## config.mk

```make
export PLATFORM = ihp-sg13g2
export DESIGN_NAME = dsp_addsub_unit
export DESIGN_NICKNAME = d
export VERILOG_FILES = /design/src/rtl/dsp_addsub_unit_pkg.sv /design/src/rtl/dsp_addsub_unit_adder_core.sv /design/src/rtl/dsp_addsub_unit.sv
export SDC_FILE = /design/constraint.sdc
export NUM_CORES = 1
export LEC_CHECK = 0
export BUFFER_PORTS_ARGS = -buffer_cell sg13g2_buf_1
export CORE_MARGIN = 25
export CORE_UTILIZATION = 30
export DETAILED_ROUTE_END_ITERATION = 7
export GPL_TIMING_DRIVEN = 0
export PLACE_DENSITY = 0.53
export SLEW_MARGIN = 20
export SYNTH_ARGS = -nofsm -noshare
export SYNTH_HDL_FRONTEND = slang
export SYNTH_HIERARCHICAL = 1
export SYNTH_SLANG_ARGS = --single-unit
```

## constraint.sdc

```tcl
create_clock -name clk -period 5.8 [get_ports clk]
set_input_delay 1.16 -clock clk [delete_from_list [all_inputs] [get_ports clk]]
set_output_delay 1.16 -clock clk [all_outputs]
set_load 0.01 [all_outputs]
```

## src/rtl/dsp_addsub_unit_pkg.sv

```systemverilog
// Shared constants for the add/subtract unit: default datapath width and
// bit positions inside the six-bit flag vector.
package dsp_addsub_unit_pkg;

  localparam int WIDTH_DEF = 32;
  localparam int FLAG_W    = 6;

  localparam int FLAG_CARRY  = 5;
  localparam int FLAG_BORROW = 4;
  localparam int FLAG_AOVF   = 3;
  localparam int FLAG_SOVF   = 2;
  localparam int FLAG_ZERO   = 1;
  localparam int FLAG_LT     = 0;

endpackage

```

## src/rtl/dsp_addsub_unit_adder_core.sv

```systemverilog
// Plain WIDTH-bit adder with carry in/out; the subtract path reuses it
// by feeding the inverted B operand and a carry-in of one.
module dsp_adder_core #(
  parameter int WIDTH = 32
) (
  input  logic [WIDTH-1:0] a,
  input  logic [WIDTH-1:0] b,
  input  logic             cin,
  output logic [WIDTH-1:0] result,
  output logic             cout
);

  logic [WIDTH:0] total_s;

  assign total_s = {1'b0, a} + {1'b0, b} + {{WIDTH{1'b0}}, cin};
  assign result  = total_s[WIDTH-1:0];
  assign cout    = total_s[WIDTH];

endmodule

```

## src/rtl/dsp_addsub_unit.sv

```systemverilog
// Zero-latency add/subtract results and flags for the ALU, plus a
// one-cycle registered copy with a valid strobe for pipelined consumers.
module dsp_addsub_unit
  import dsp_addsub_unit_pkg::*;
#(
  parameter int WIDTH = WIDTH_DEF
) (
  input  logic              clk,
  input  logic              rst_n,
  input  logic [WIDTH-1:0]  a_in,
  input  logic [WIDTH-1:0]  b_in,
  input  logic              in_valid,
  output logic [WIDTH-1:0]  sum,
  output logic [WIDTH-1:0]  sub,
  output logic              carry_out,
  output logic              borrow_out,
  output logic              add_ovf,
  output logic              sub_ovf,
  output logic              sub_zero,
  output logic              sub_lt,
  output logic [WIDTH-1:0]  sum_q,
  output logic [WIDTH-1:0]  sub_q,
  output logic [FLAG_W-1:0] flags_q,
  output logic              out_valid
);

  logic              add_cout_s;
  logic              sub_cout_s;
  logic [WIDTH-1:0]  b_inv_s;
  logic [FLAG_W-1:0] flags_s;

  logic [WIDTH-1:0]  sum_d;
  logic [WIDTH-1:0]  sub_d;
  logic [FLAG_W-1:0] flags_d;
  logic              out_valid_d;

  assign b_inv_s = ~b_in;

  dsp_adder_core #(.WIDTH(WIDTH)) u_add (
    .a      (a_in),
    .b      (b_in),
    .cin    (1'b0),
    .result (sum),
    .cout   (add_cout_s)
  );

  dsp_adder_core #(.WIDTH(WIDTH)) u_sub (
    .a      (a_in),
    .b      (b_inv_s),
    .cin    (1'b1),
    .result (sub),
    .cout   (sub_cout_s)
  );

  // A no-carry out of A + ~B + 1 means the subtraction borrowed.
  assign carry_out  = add_cout_s;
  assign borrow_out = ~sub_cout_s;
  assign add_ovf    = (a_in[WIDTH-1] == b_in[WIDTH-1]) && (sum[WIDTH-1] != a_in[WIDTH-1]);
  assign sub_ovf    = (a_in[WIDTH-1] != b_in[WIDTH-1]) && (sub[WIDTH-1] != a_in[WIDTH-1]);
  assign sub_zero   = (sub == {WIDTH{1'b0}});
  assign sub_lt     = sub[WIDTH-1] ^ sub_ovf;

  assign flags_s[FLAG_CARRY]  = carry_out;
  assign flags_s[FLAG_BORROW] = borrow_out;
  assign flags_s[FLAG_AOVF]   = add_ovf;
  assign flags_s[FLAG_SOVF]   = sub_ovf;
  assign flags_s[FLAG_ZERO]   = sub_zero;
  assign flags_s[FLAG_LT]     = sub_lt;

  // Next-state for the output stage: capture on in_valid, otherwise hold.
  always_comb begin
    sum_d       = sum_q;
    sub_d       = sub_q;
    flags_d     = flags_q;
    out_valid_d = in_valid;
    if (in_valid) begin
      sum_d   = sum;
      sub_d   = sub;
      flags_d = flags_s;
    end else begin
      sum_d   = sum_q;
      sub_d   = sub_q;
      flags_d = flags_q;
    end
  end

  // Output register stage, cleared asynchronously by rst_n.
  always_ff @(posedge clk or negedge rst_n) begin
    if (!rst_n) begin
      sum_q     <= {WIDTH{1'b0}};
      sub_q     <= {WIDTH{1'b0}};
      flags_q   <= {FLAG_W{1'b0}};
      out_valid <= 1'b0;
    end else begin
      sum_q     <= sum_d;
      sub_q     <= sub_d;
      flags_q   <= flags_d;
      out_valid <= out_valid_d;
    end
  end

endmodule

```

==> results.yml, run 1 <==
sta:
  maxSlewHeadroom_pct: 79.7
  final-hold-violation-count: 0
  slew_violations: 0
  drv_fanout: 1
  hold_slack_ps: 314
  fmax_mhz: 190
  final.min_clock_period_ps: 5280
  tightestPinTransition_ps: 510
  setup_tns_ps: 0
  period_share_pct: 91.0
  rsz0062_at_grt: "no"
  final-setup-viol-count: 0
  skew_ps: 0
routing:
  viasPerCell: 5.81
  routedLengthmetal2_microns: 16100
  wl_metal3_microns: 16500
  drcViolationCount: 0
  firstDrtPassIters: 4
  ant_nets: 0
  top_layer: "Metal5"
  first_iter_violations: 245
  avgRoutedWirePerCell_microns: 31.2
  routed_wl_microns: 32800
  num_vias: 6104
  wl_metal4_microns: 223
finish:
  regArea_sq_um: 3480
  instances_no_fill: 1051
  nFillCells: 2386
  multi_input_area_sq_um: 7280
  area_growth_pct: 23.9
  design_area_sq_um: 13900
  diodes: 0
  layout-drive-gt1-share_pct: 4.28
  fin_nets: 1111
global_route:
  grt_max_degree: 17
  first_global_vias: 6494
  antenna_found_initial: 0
  grt.total_usage_pct: 7.30
  globalRouteOverflowTotal: 0
  grt_pass1_wl_microns: 47700
clock_network:
  clock_latency_ps: 300
  numCtsBuffers: 17
  cts_tree: "built"
  path_clk_slew_ps: 30
  cts_buffer_depth: 2
  cts_sinks: 71
  ctsResizeCount: 0
  cts_root_buf: "buf_8"
  htree_levels: 4
synth:
  synth.area.top_cells: "dfrbpq_1 (31%), mux2_1 (12%), xnor2_1 (11%), xor2_1 (6.0%), o21ai_1 (5.6%)"
  yosysTopAreaCell: "dfrbpq_1"
  yosys-top-cells-count: "xnor2_1 (82), dfrbpq_1 (71), mux2_1 (71)"
  synth_top_cell_area_share_pct: 31.1
  synth_cell_types: 33
  ys_seq_area_share_pct: 31.1
  synth_most_common_cell: "xnor2_1"
  syn_inst: 766
  yosys_warnings: 5
  synth_seq_cells: 71
  netlist_area_sq_um: 11200
  avgSynthCellArea_sq_um: 14.6
  ys.flop_type: "dfrbpq_1"
power:
  total_power_mw: 2.05
  ir_worst_vdd_v: 0.00339
  leakagePower_nw: 1470
  power-per-cell-area_nw_per_um2: 148
worst_setup_path:
  path_buf_inv: 4
  ff2ff_path_depth: 1
  slowest_stage: "xnor2_1"
  rr_startpoint: "sub_q[26]"
  cp-end-kind: "output pin"
  cp_data_required_time_ps: 4640
  worstPathMaxFanout: 8
  slowest_delay_ps: 310
  reg2reg_slack_ps: 5380
  crit_type: "in -> out"
  startpoint: "a_in[2]"
  cp.arrival_ps: 4120
  cp_num_cells: 18
  crit_family: "simple AND/OR/NAND/NOR gates"
  cp_cell_sequence: "buf_1, buf_1, nor2_1, or3_2, o21ai_1, a221oi_1, nor2_1, a221oi_1, buf_2, a21oi_1, a21oi_1, nor3_1, a21oi_1, xnor2_1, nor4_2, nand4_1, nor2_2, buf_1"
  cp-start-kind: "input port"
status:
  violations: "fanout limit"
  outcome: "complete, but fails checks"
hold_path:
  worstHoldStart: "sum_q[28]"
  hold_class: "reg -> reg"
  hold_depth: 1
floorplanning:
  die_h_microns: 243
  rows: 50
  taps: 0
  coreArea_sq_um: 36400
  dieArea_sq_um: 59100
  start_util_pct: 30.8
  die_w_microns: 243
  ios: 208
placed_design:
  dpl.cell_count: 1023
  post_dp_cell_area_sq_um: 13100
  hpwl_microns: 27600
  place.gp.congestion: 0.566
  numPortBuffers: 206
run:
  maxCapViolCount: 0
-- per-stage QoR --
| step | util, % | worst slack, ps |
|---|---|---|
| final | 38.1 | 524 |
| after detailed placement | 35.9 | 253 |
| after floorplan | - | 1420 |
| after global routing | 38.1 | 169 |
| after CTS | 38.1 | 233 |
| after global placement | 35.0 | 251 |
-- cell families (layout without fill, tap and decap cells) --
| logic type | count (synthesis) | count (layout) | share of synthesized area [%] |
|---|---|---|---|
| buffers and inverters | 71 | 350 | 3.81 |
| xor gates and xnor gates | 128 | 128 | 16.6 |
| and+or+nand+nor | 261 | 261 | 21.9 |
| DFF | 71 | 71 | 31.1 |
| AOI/OAI and AO/OA | 161 | 161 | 14.9 |
| other | 2 | 8 | 0.130 |
| muxes | 72 | 72 | 11.7 |
-- layout make-up --
| cell class | instances | area share [%] |
|---|---|---|
| multi-input combinational | 622 | 52.5 |
| inverter | 57 | 2.24 |
| clock buffer | 17 | 5.40 |
| tie | 8 | 0.418 |
| buffer | 14 | 0.837 |
| clock inverter | 9 | 0.353 |
| sequential | 71 | 25.1 |
| timing repair buffer | 253 | 13.2 |
-- metal layers --
| layer | GRT usage (%) | vias up |
|---|---|---|
| Metal5 | 0 | - |
| Metal4 | 0 | 2 |
| Metal3 | 13.2 | 47 |
| Metal2 | 16.3 | 2782 |
| Metal1 | - | 3273 |
-- cell usage in the layout (no fill, tap or decap), drive strengths merged, types with 4 or more instances in the layout --
cell,instances
a21o,30
a21oi,38
a221oi,14
a22oi,10
and2,18
and3,6
and4,6
buf,284
dfrbpq,71
inv,66
mux2,72
nand2,51
nand2b,22
nand3,28
nand3b,6
nand4,8
nor2,58
nor3,18
nor4,20
o21ai,69
or2,14
or3,4
tiehi,4
tielo,4
xnor2,82
xor2,46
-- report_power, final --
group	total, mW	internal [mW]	switching (mW)
combinational	0.583	0.238	0.345
clock	0.612	0.417	0.193
sequential	0.854	0.818	0.0363
-- sequential cells by signal, summed over array words and instances (netlist names) --
| signal | cells |
|---|---|
| flags_q | 6 |
| out_valid | 1 |
| sub_q | 32 |
| sum_q | 32 |
-- worst paths after layout --
| path | endpoint |
|---|---|
| worst max-delay path | sub_zero |
| worst min-delay path | sum_q[28] |
| worst max register to register | sub_q[26] |
| worst min register to register | sum_q[28] |
| max in group asynchronous | sub_q[5] |
| min in group asynchronous | sum_q[19] |
-- timing repair --
item                                    4_1_cts  5_1_grt
hold buffers                                  0        0
endpoints found under the setup margin        0        1
setup buffers                                 0        2
Power figures use the tool's default switching activity.
==> run 2, diff against run 1 <==
--- a/config.mk
+++ b/config.mk
@@ -8,6 +8,7 @@
 export BUFFER_PORTS_ARGS = -buffer_cell sg13g2_buf_1
 export CORE_MARGIN = 25
 export CORE_UTILIZATION = 30
+export CTS_BUF_LIST = sg13g2_buf_4 sg13g2_buf_8
 export DETAILED_ROUTE_END_ITERATION = 7
 export GPL_TIMING_DRIVEN = 0
 export PLACE_DENSITY = 0.53
==> results.yml, run 2 (synthesis results as in run 1) <==
placed_design:
  numPortBuffers: 206
  place.gp.congestion: 0.566
  hpwl_microns: 27600
  post_dp_cell_area_sq_um: 13100
sta:
  skew_ps: 0
  fmax_mhz: 189
  final-hold-violation-count: 0
  final.min_clock_period_ps: 5300
  slew_violations: 0
  drv_fanout: 1
  final-setup-viol-count: 0
  tightestPinTransition_ps: 472
  rsz0062_at_grt: "no"
  period_share_pct: 91.4
  maxSlewHeadroom_pct: 81.2
  setup_tns_ps: 0
routing:
  drcViolationCount: 0
  avgRoutedWirePerCell_microns: 31.1
  viasPerCell: 5.84
  num_vias: 6140
  firstDrtPassIters: 4
  routed_wl_microns: 32700
  first_iter_violations: 244
  ant_nets: 0
finish:
  mostFrequentLayoutCell: "buf_1"
  diodes: 0
  fin_nets: 1111
  final_cell_mix: "buf_1 (258), xnor2_1 (82), mux2_1 (71), dfrbpq_1 (71), o21ai_1 (69)"
  fin_util_pct: 37.2
  largestRegisters: "sub_q: 32 flops, sum_q: 32 flops, flags_q: 6 flops"
  area_growth_pct: 20.8
  design_area_sq_um: 13500
  layout-drive-gt1-share_pct: 4.28
floorplanning:
  die_h_microns: 243
  coreArea_sq_um: 36400
  start_util_pct: 30.8
  dieArea_sq_um: 59100
  ios: 208
  die_w_microns: 243
  taps: 0
  rows: 50
worst_setup_path:
  rr_startpoint: "sub_q[26]"
  cp-start-kind: "input port"
  r2r-end: "sub_q[26]"
  cp.arrival_ps: 4140
  crit_type: "in -> out"
  cp-end-kind: "output pin"
  cp_data_required_time_ps: 4640
  reg2reg_slack_ps: 5380
  ff2ff_path_depth: 1
  worstPathMaxFanout: 8
clock_network:
  cts_root_buf: "buf_8"
  cts_buffer_depth: 2
  numCtsBuffers: 17
  cts_tree: "built"
  path_clk_slew_ps: 30
  cts_hold_buf: 0
  cts_sinks: 71
  clock_latency_ps: 240
  htree_levels: 4
global_route:
  globalRouteOverflowTotal: 0
  grt_max_degree: 17
  antenna_found_initial: 0
  first_global_vias: 6493
  grt_pass1_wl_microns: 47600
  grt.total_usage_pct: 7.31
status:
  outcome: "complete, but fails checks"
  violations: "fanout limit"
run:
  maxCapViolCount: 0
hold_path:
  worstHoldStart: "sum_q[28]"
  hold_end: "sum_q[28]"
  hold_class: "reg -> reg"
  hold_depth: 1
power:
  power-per-cell-area_nw_per_um2: 134
  ir_worst_vdd_v: 0.00237
  total_power_mw: 1.82
  leakagePower_nw: 1480
==> run 2: cell types whose count changed in the layout (fill, tap and decap cells not counted) <==
cell | before | now
buf_8 | 1 | 17
buf_16 | 16 | 0
==> run 2: area by class of cell <==
class,instances,area (sq um)
plain buffers,14,116
clock buffers,17,401
clock inverters,9,49.0
fillers,2408,22800
inverters,57,310
multi-input cells,622,7280
flip-flops and latches,71,3480
tie cells,8,58.1
repair buffers,253,1840
==> run 2: timing repair <==
item | 4_1_cts | 5_1_grt
setup buffers | 0 | 2
setup endpoints to repair | 0 | 1
gates resized for setup | 0 | 0
==> run 2: worst max-delay path by stage <==
stage | depth (start not counted) | startpoint | endpoint | slack [ps]
after floorplan | 15 | b_in[3] | sub_zero | 1420
after global placement | 17 | b_in[2] | sub_zero | 250
after detailed placement | 17 | b_in[2] | sub_zero | 250
after CTS | 17 | b_in[2] | sub_zero | 240
after global routing | 18 | a_in[2] | sub_zero | 170
final | 18 | a_in[2] | sub_zero | 500
==> run 2: worst max-delay path, cell delays in order <==
cell	delay, ps
buf_1	70
buf_1	170
nor2_1	70
or3_2	160
o21ai_1	270
a221oi_1	280
nor2_1	230
a221oi_1	130
buf_2	130
a21oi_1	130
a21oi_1	60
nor3_1	180
a21oi_1	150
xnor2_1	330
nor4_2	230
nand4_1	150
nor2_2	90
buf_1	130
==> run 2: layer usage <==
metal,GRT usage (%),vias up,wire length (microns)
Metal3,13.1,64,16500
Metal1,-,3276,-
Metal5,0,-,0
Metal2,16.4,2800,15800
Metal4,0,0,382
==> run 2: power breakdown <==
part	total, mW	internal [mW]	switching (mW)
clock network	0.379	0.218	0.160
registers	0.854	0.817	0.0364
logic	0.582	0.238	0.344
total	1.82	1.27	0.541
==> run 2: through the flow <==
stage          worst slack (ps)  std cells  hold slack, ps
2_1_floorplan              1420        772             325
3_3_place_gp                251        978             306
3_5_place_dp                253       1023             308
4_1_cts                     237       1049             318
5_1_grt                     166       1051             324
6_report                    500       1051             314
==> run 3, diff against run 2 <==
--- a/config.mk
+++ b/config.mk
@@ -6,12 +6,14 @@
 export NUM_CORES = 1
 export LEC_CHECK = 0
 export BUFFER_PORTS_ARGS = -buffer_cell sg13g2_buf_1
+export CELL_PAD_IN_SITES_DETAIL_PLACEMENT = 2
+export CELL_PAD_IN_SITES_GLOBAL_PLACEMENT = 2
 export CORE_MARGIN = 25
 export CORE_UTILIZATION = 30
 export CTS_BUF_LIST = sg13g2_buf_4 sg13g2_buf_8
 export DETAILED_ROUTE_END_ITERATION = 7
 export GPL_TIMING_DRIVEN = 0
-export PLACE_DENSITY = 0.53
+export PLACE_DENSITY = 0.81
 export SLEW_MARGIN = 20
 export SYNTH_ARGS = -nofsm -noshare
 export SYNTH_HDL_FRONTEND = slang
==> constraint.sdc (replaced) <==
create_clock -name clk -period 4.3 [get_ports clk]
set_input_delay 0.86 -clock clk [delete_from_list [all_inputs] [get_ports clk]]
set_output_delay 0.86 -clock clk [all_outputs]
set_load 0.01 [all_outputs]
==> results.yml, run 3 (synthesis results as in run 1) <==
sta:
  final-setup-viol-count: 0
  fmax_mhz: 242
  tightestPinTransition_ps: 392
  skew_ps: 0
  drv_fanout: 1
  maxSlewHeadroom_pct: 84.4
  rsz0062_at_grt: "yes"
  slew_violations: 0
  period_share_pct: 96.2
  setup_tns_ps: 0
  final-hold-violation-count: 0
  final.min_clock_period_ps: 4140
global_route:
  grt_max_degree: 17
  first_global_vias: 7126
  antenna_found_initial: 0
  globalRouteOverflowTotal: 0
  grt_pass1_wl_microns: 55200
  grt.total_usage_pct: 8.40
status:
  violations: "fanout limit"
  outcome: "complete, but fails checks"
worst_setup_path:
  path_buf_inv: 5
  crit_type: "in -> out"
  cp-start-kind: "input port"
  rr_startpoint: "sum_q[27]"
  ff2ff_path_depth: 1
  cp.arrival_ps: 3280
  cp_data_required_time_ps: 3440
  r2r-end: "sum_q[27]"
  cp-end-kind: "output pin"
  slowest_delay_ps: 190
  slowest_stage: "nor4_2"
  worstPathMaxFanout: 6
  cp_cell_sequence: "buf_1, inv_1, a221oi_1, a221oi_1, a221oi_1, buf_2, nor3_1, nor4_2, o21ai_1, buf_2, a221oi_1, o21ai_1, o21ai_1, xnor2_1, nor4_2, nand4_1, nor2_2, buf_2"
  crit_family: "compound AO/OA/AOI/OAI gates"
  reg2reg_slack_ps: 3840
  crit_top_cell: "a221oi_1"
clock_network:
  path_clk_slew_ps: 30
  cts_root_buf: "buf_8"
  clock_latency_ps: 230
  cts_buffer_depth: 2
  cts_sinks: 71
  htree_levels: 4
  cts_tree: "built"
  numCtsBuffers: 17
  cts_hold_buf: 0
floorplanning:
  dieArea_sq_um: 59100
  taps: 0
  start_util_pct: 30.8
  coreArea_sq_um: 36400
  rows: 50
  ios: 208
  die_h_microns: 243
  die_w_microns: 243
routing:
  avgRoutedWirePerCell_microns: 34.7
  routed_wl_microns: 37500
  ant_nets: 0
  viasPerCell: 5.94
  drcViolationCount: 0
  first_iter_violations: 304
  num_vias: 6398
  firstDrtPassIters: 4
power:
  power-per-cell-area_nw_per_um2: 181
  p_int_mw: 1.73
  total_power_mw: 2.50
  leakagePower_nw: 1440
  ir_worst_vdd_v: 0.00287
  p_comb_share_pct: 33.2
  p_sw_uw: 767
  swShare_pct: 30.7
  power_frac_clock_pct: 20.6
  seqPwrFrac_pct: 46.2
finish:
  fin_util_pct: 38.1
  fin_nets: 1138
  area_growth_pct: 23.7
  mostFrequentLayoutCell: "buf_1"
  nFillCells: 2567
  diodes: 0
  final_cell_mix: "buf_1 (266), xnor2_1 (82), mux2_1 (71), dfrbpq_1 (71), o21ai_1 (69)"
  instances_no_fill: 1078
  largestRegisters: "sub_q: 32 flops, sum_q: 32 flops, flags_q: 6 flops"
  layout-drive-gt1-share_pct: 7.98
placed_design:
  dpl.cell_count: 1024
  numPortBuffers: 206
  hpwl_microns: 31100
  place.gp.congestion: 0.560
hold_path:
  hold_end: "sum_q[16]"
  hold_class: "reg -> reg"
  hold_depth: 1
  worstHoldStart: "sum_q[16]"
run:
  maxCapViolCount: 0
-- run 3: cell count changes in the layout (fill, tap and decap cells not counted), sizes merged --
cell	previous run	this run
buf	284	311
-- run 3: through the flow --
stage | hold slack, ps | instance area (sq um) | worst slack (ps)
after CTS | 318 | 13600 | -51.5
after global placement | 306 | 12700 | -700
final | 314 | 13900 | 163
after detailed placement | 309 | 13100 | -844
after floorplan | 325 | 11200 | 521
after global routing | 326 | 13900 | -80.2
-- run 3: final cells by class --
cell class	instances	area, sq um	share of cell area [%]
Buffer	14	116	0.838
Clock inverter	9	49.0	0.354
Tie cell	8	58.1	0.419
Sequential cell	71	3480	25.1
Clock buffer	17	401	2.89
Timing Repair Buffer	280	2070	15.0
Multi-Input combinational cell	622	7340	53.0
Inverter	57	332	2.40
-- run 3: how the worst max path moves through the flow --
stage                     startpoint        to  slack, ps  cells past startpoint
after floorplan              b_in[3]  sub_zero        520                     15
after global placement       b_in[2]  sub_zero       -700                     17
after detailed placement     b_in[2]  sub_zero       -840                     17
after CTS                    b_in[6]  sub_zero        -50                     19
after global routing         a_in[2]  sub_zero        -80                     18
final                        b_in[4]  sub_zero        160                     18
-- run 3: layer usage --
layer | up-vias | wire [microns] | GRT usage (%)
Metal5 | - | 0 | 0
Metal3 | 64 | 16900 | 13.8
Metal2 | 3001 | 20100 | 20.4
Metal1 | 3333 | - | -
Metal4 | 0 | 420 | 0.0592
-- run 3: power groups by stage --
| stage | combinational, mW | clock (mW) | sequential (mW) |
|---|---|---|---|
| after floorplan | 0.404 | 0 | 1.19 |
| after global placement | 0.790 | 0 | 1.16 |
| after detailed placement | 0.825 | 0 | 1.16 |
| after CTS | 0.840 | 0.533 | 1.16 |
| after global routing | 0.926 | 0.560 | 1.17 |
| final | 0.831 | 0.515 | 1.16 |
-- run 3: timing repair --
| action | in CTS | in global routing |
|---|---|---|
| gates resized for setup | 3 | 33 |
| endpoints found under the setup margin | 14 | 6 |
| hold endpoints to repair | 0 | 0 |
| pin swaps | 9 | 16 |
| setup buffers | 13 | 15 |
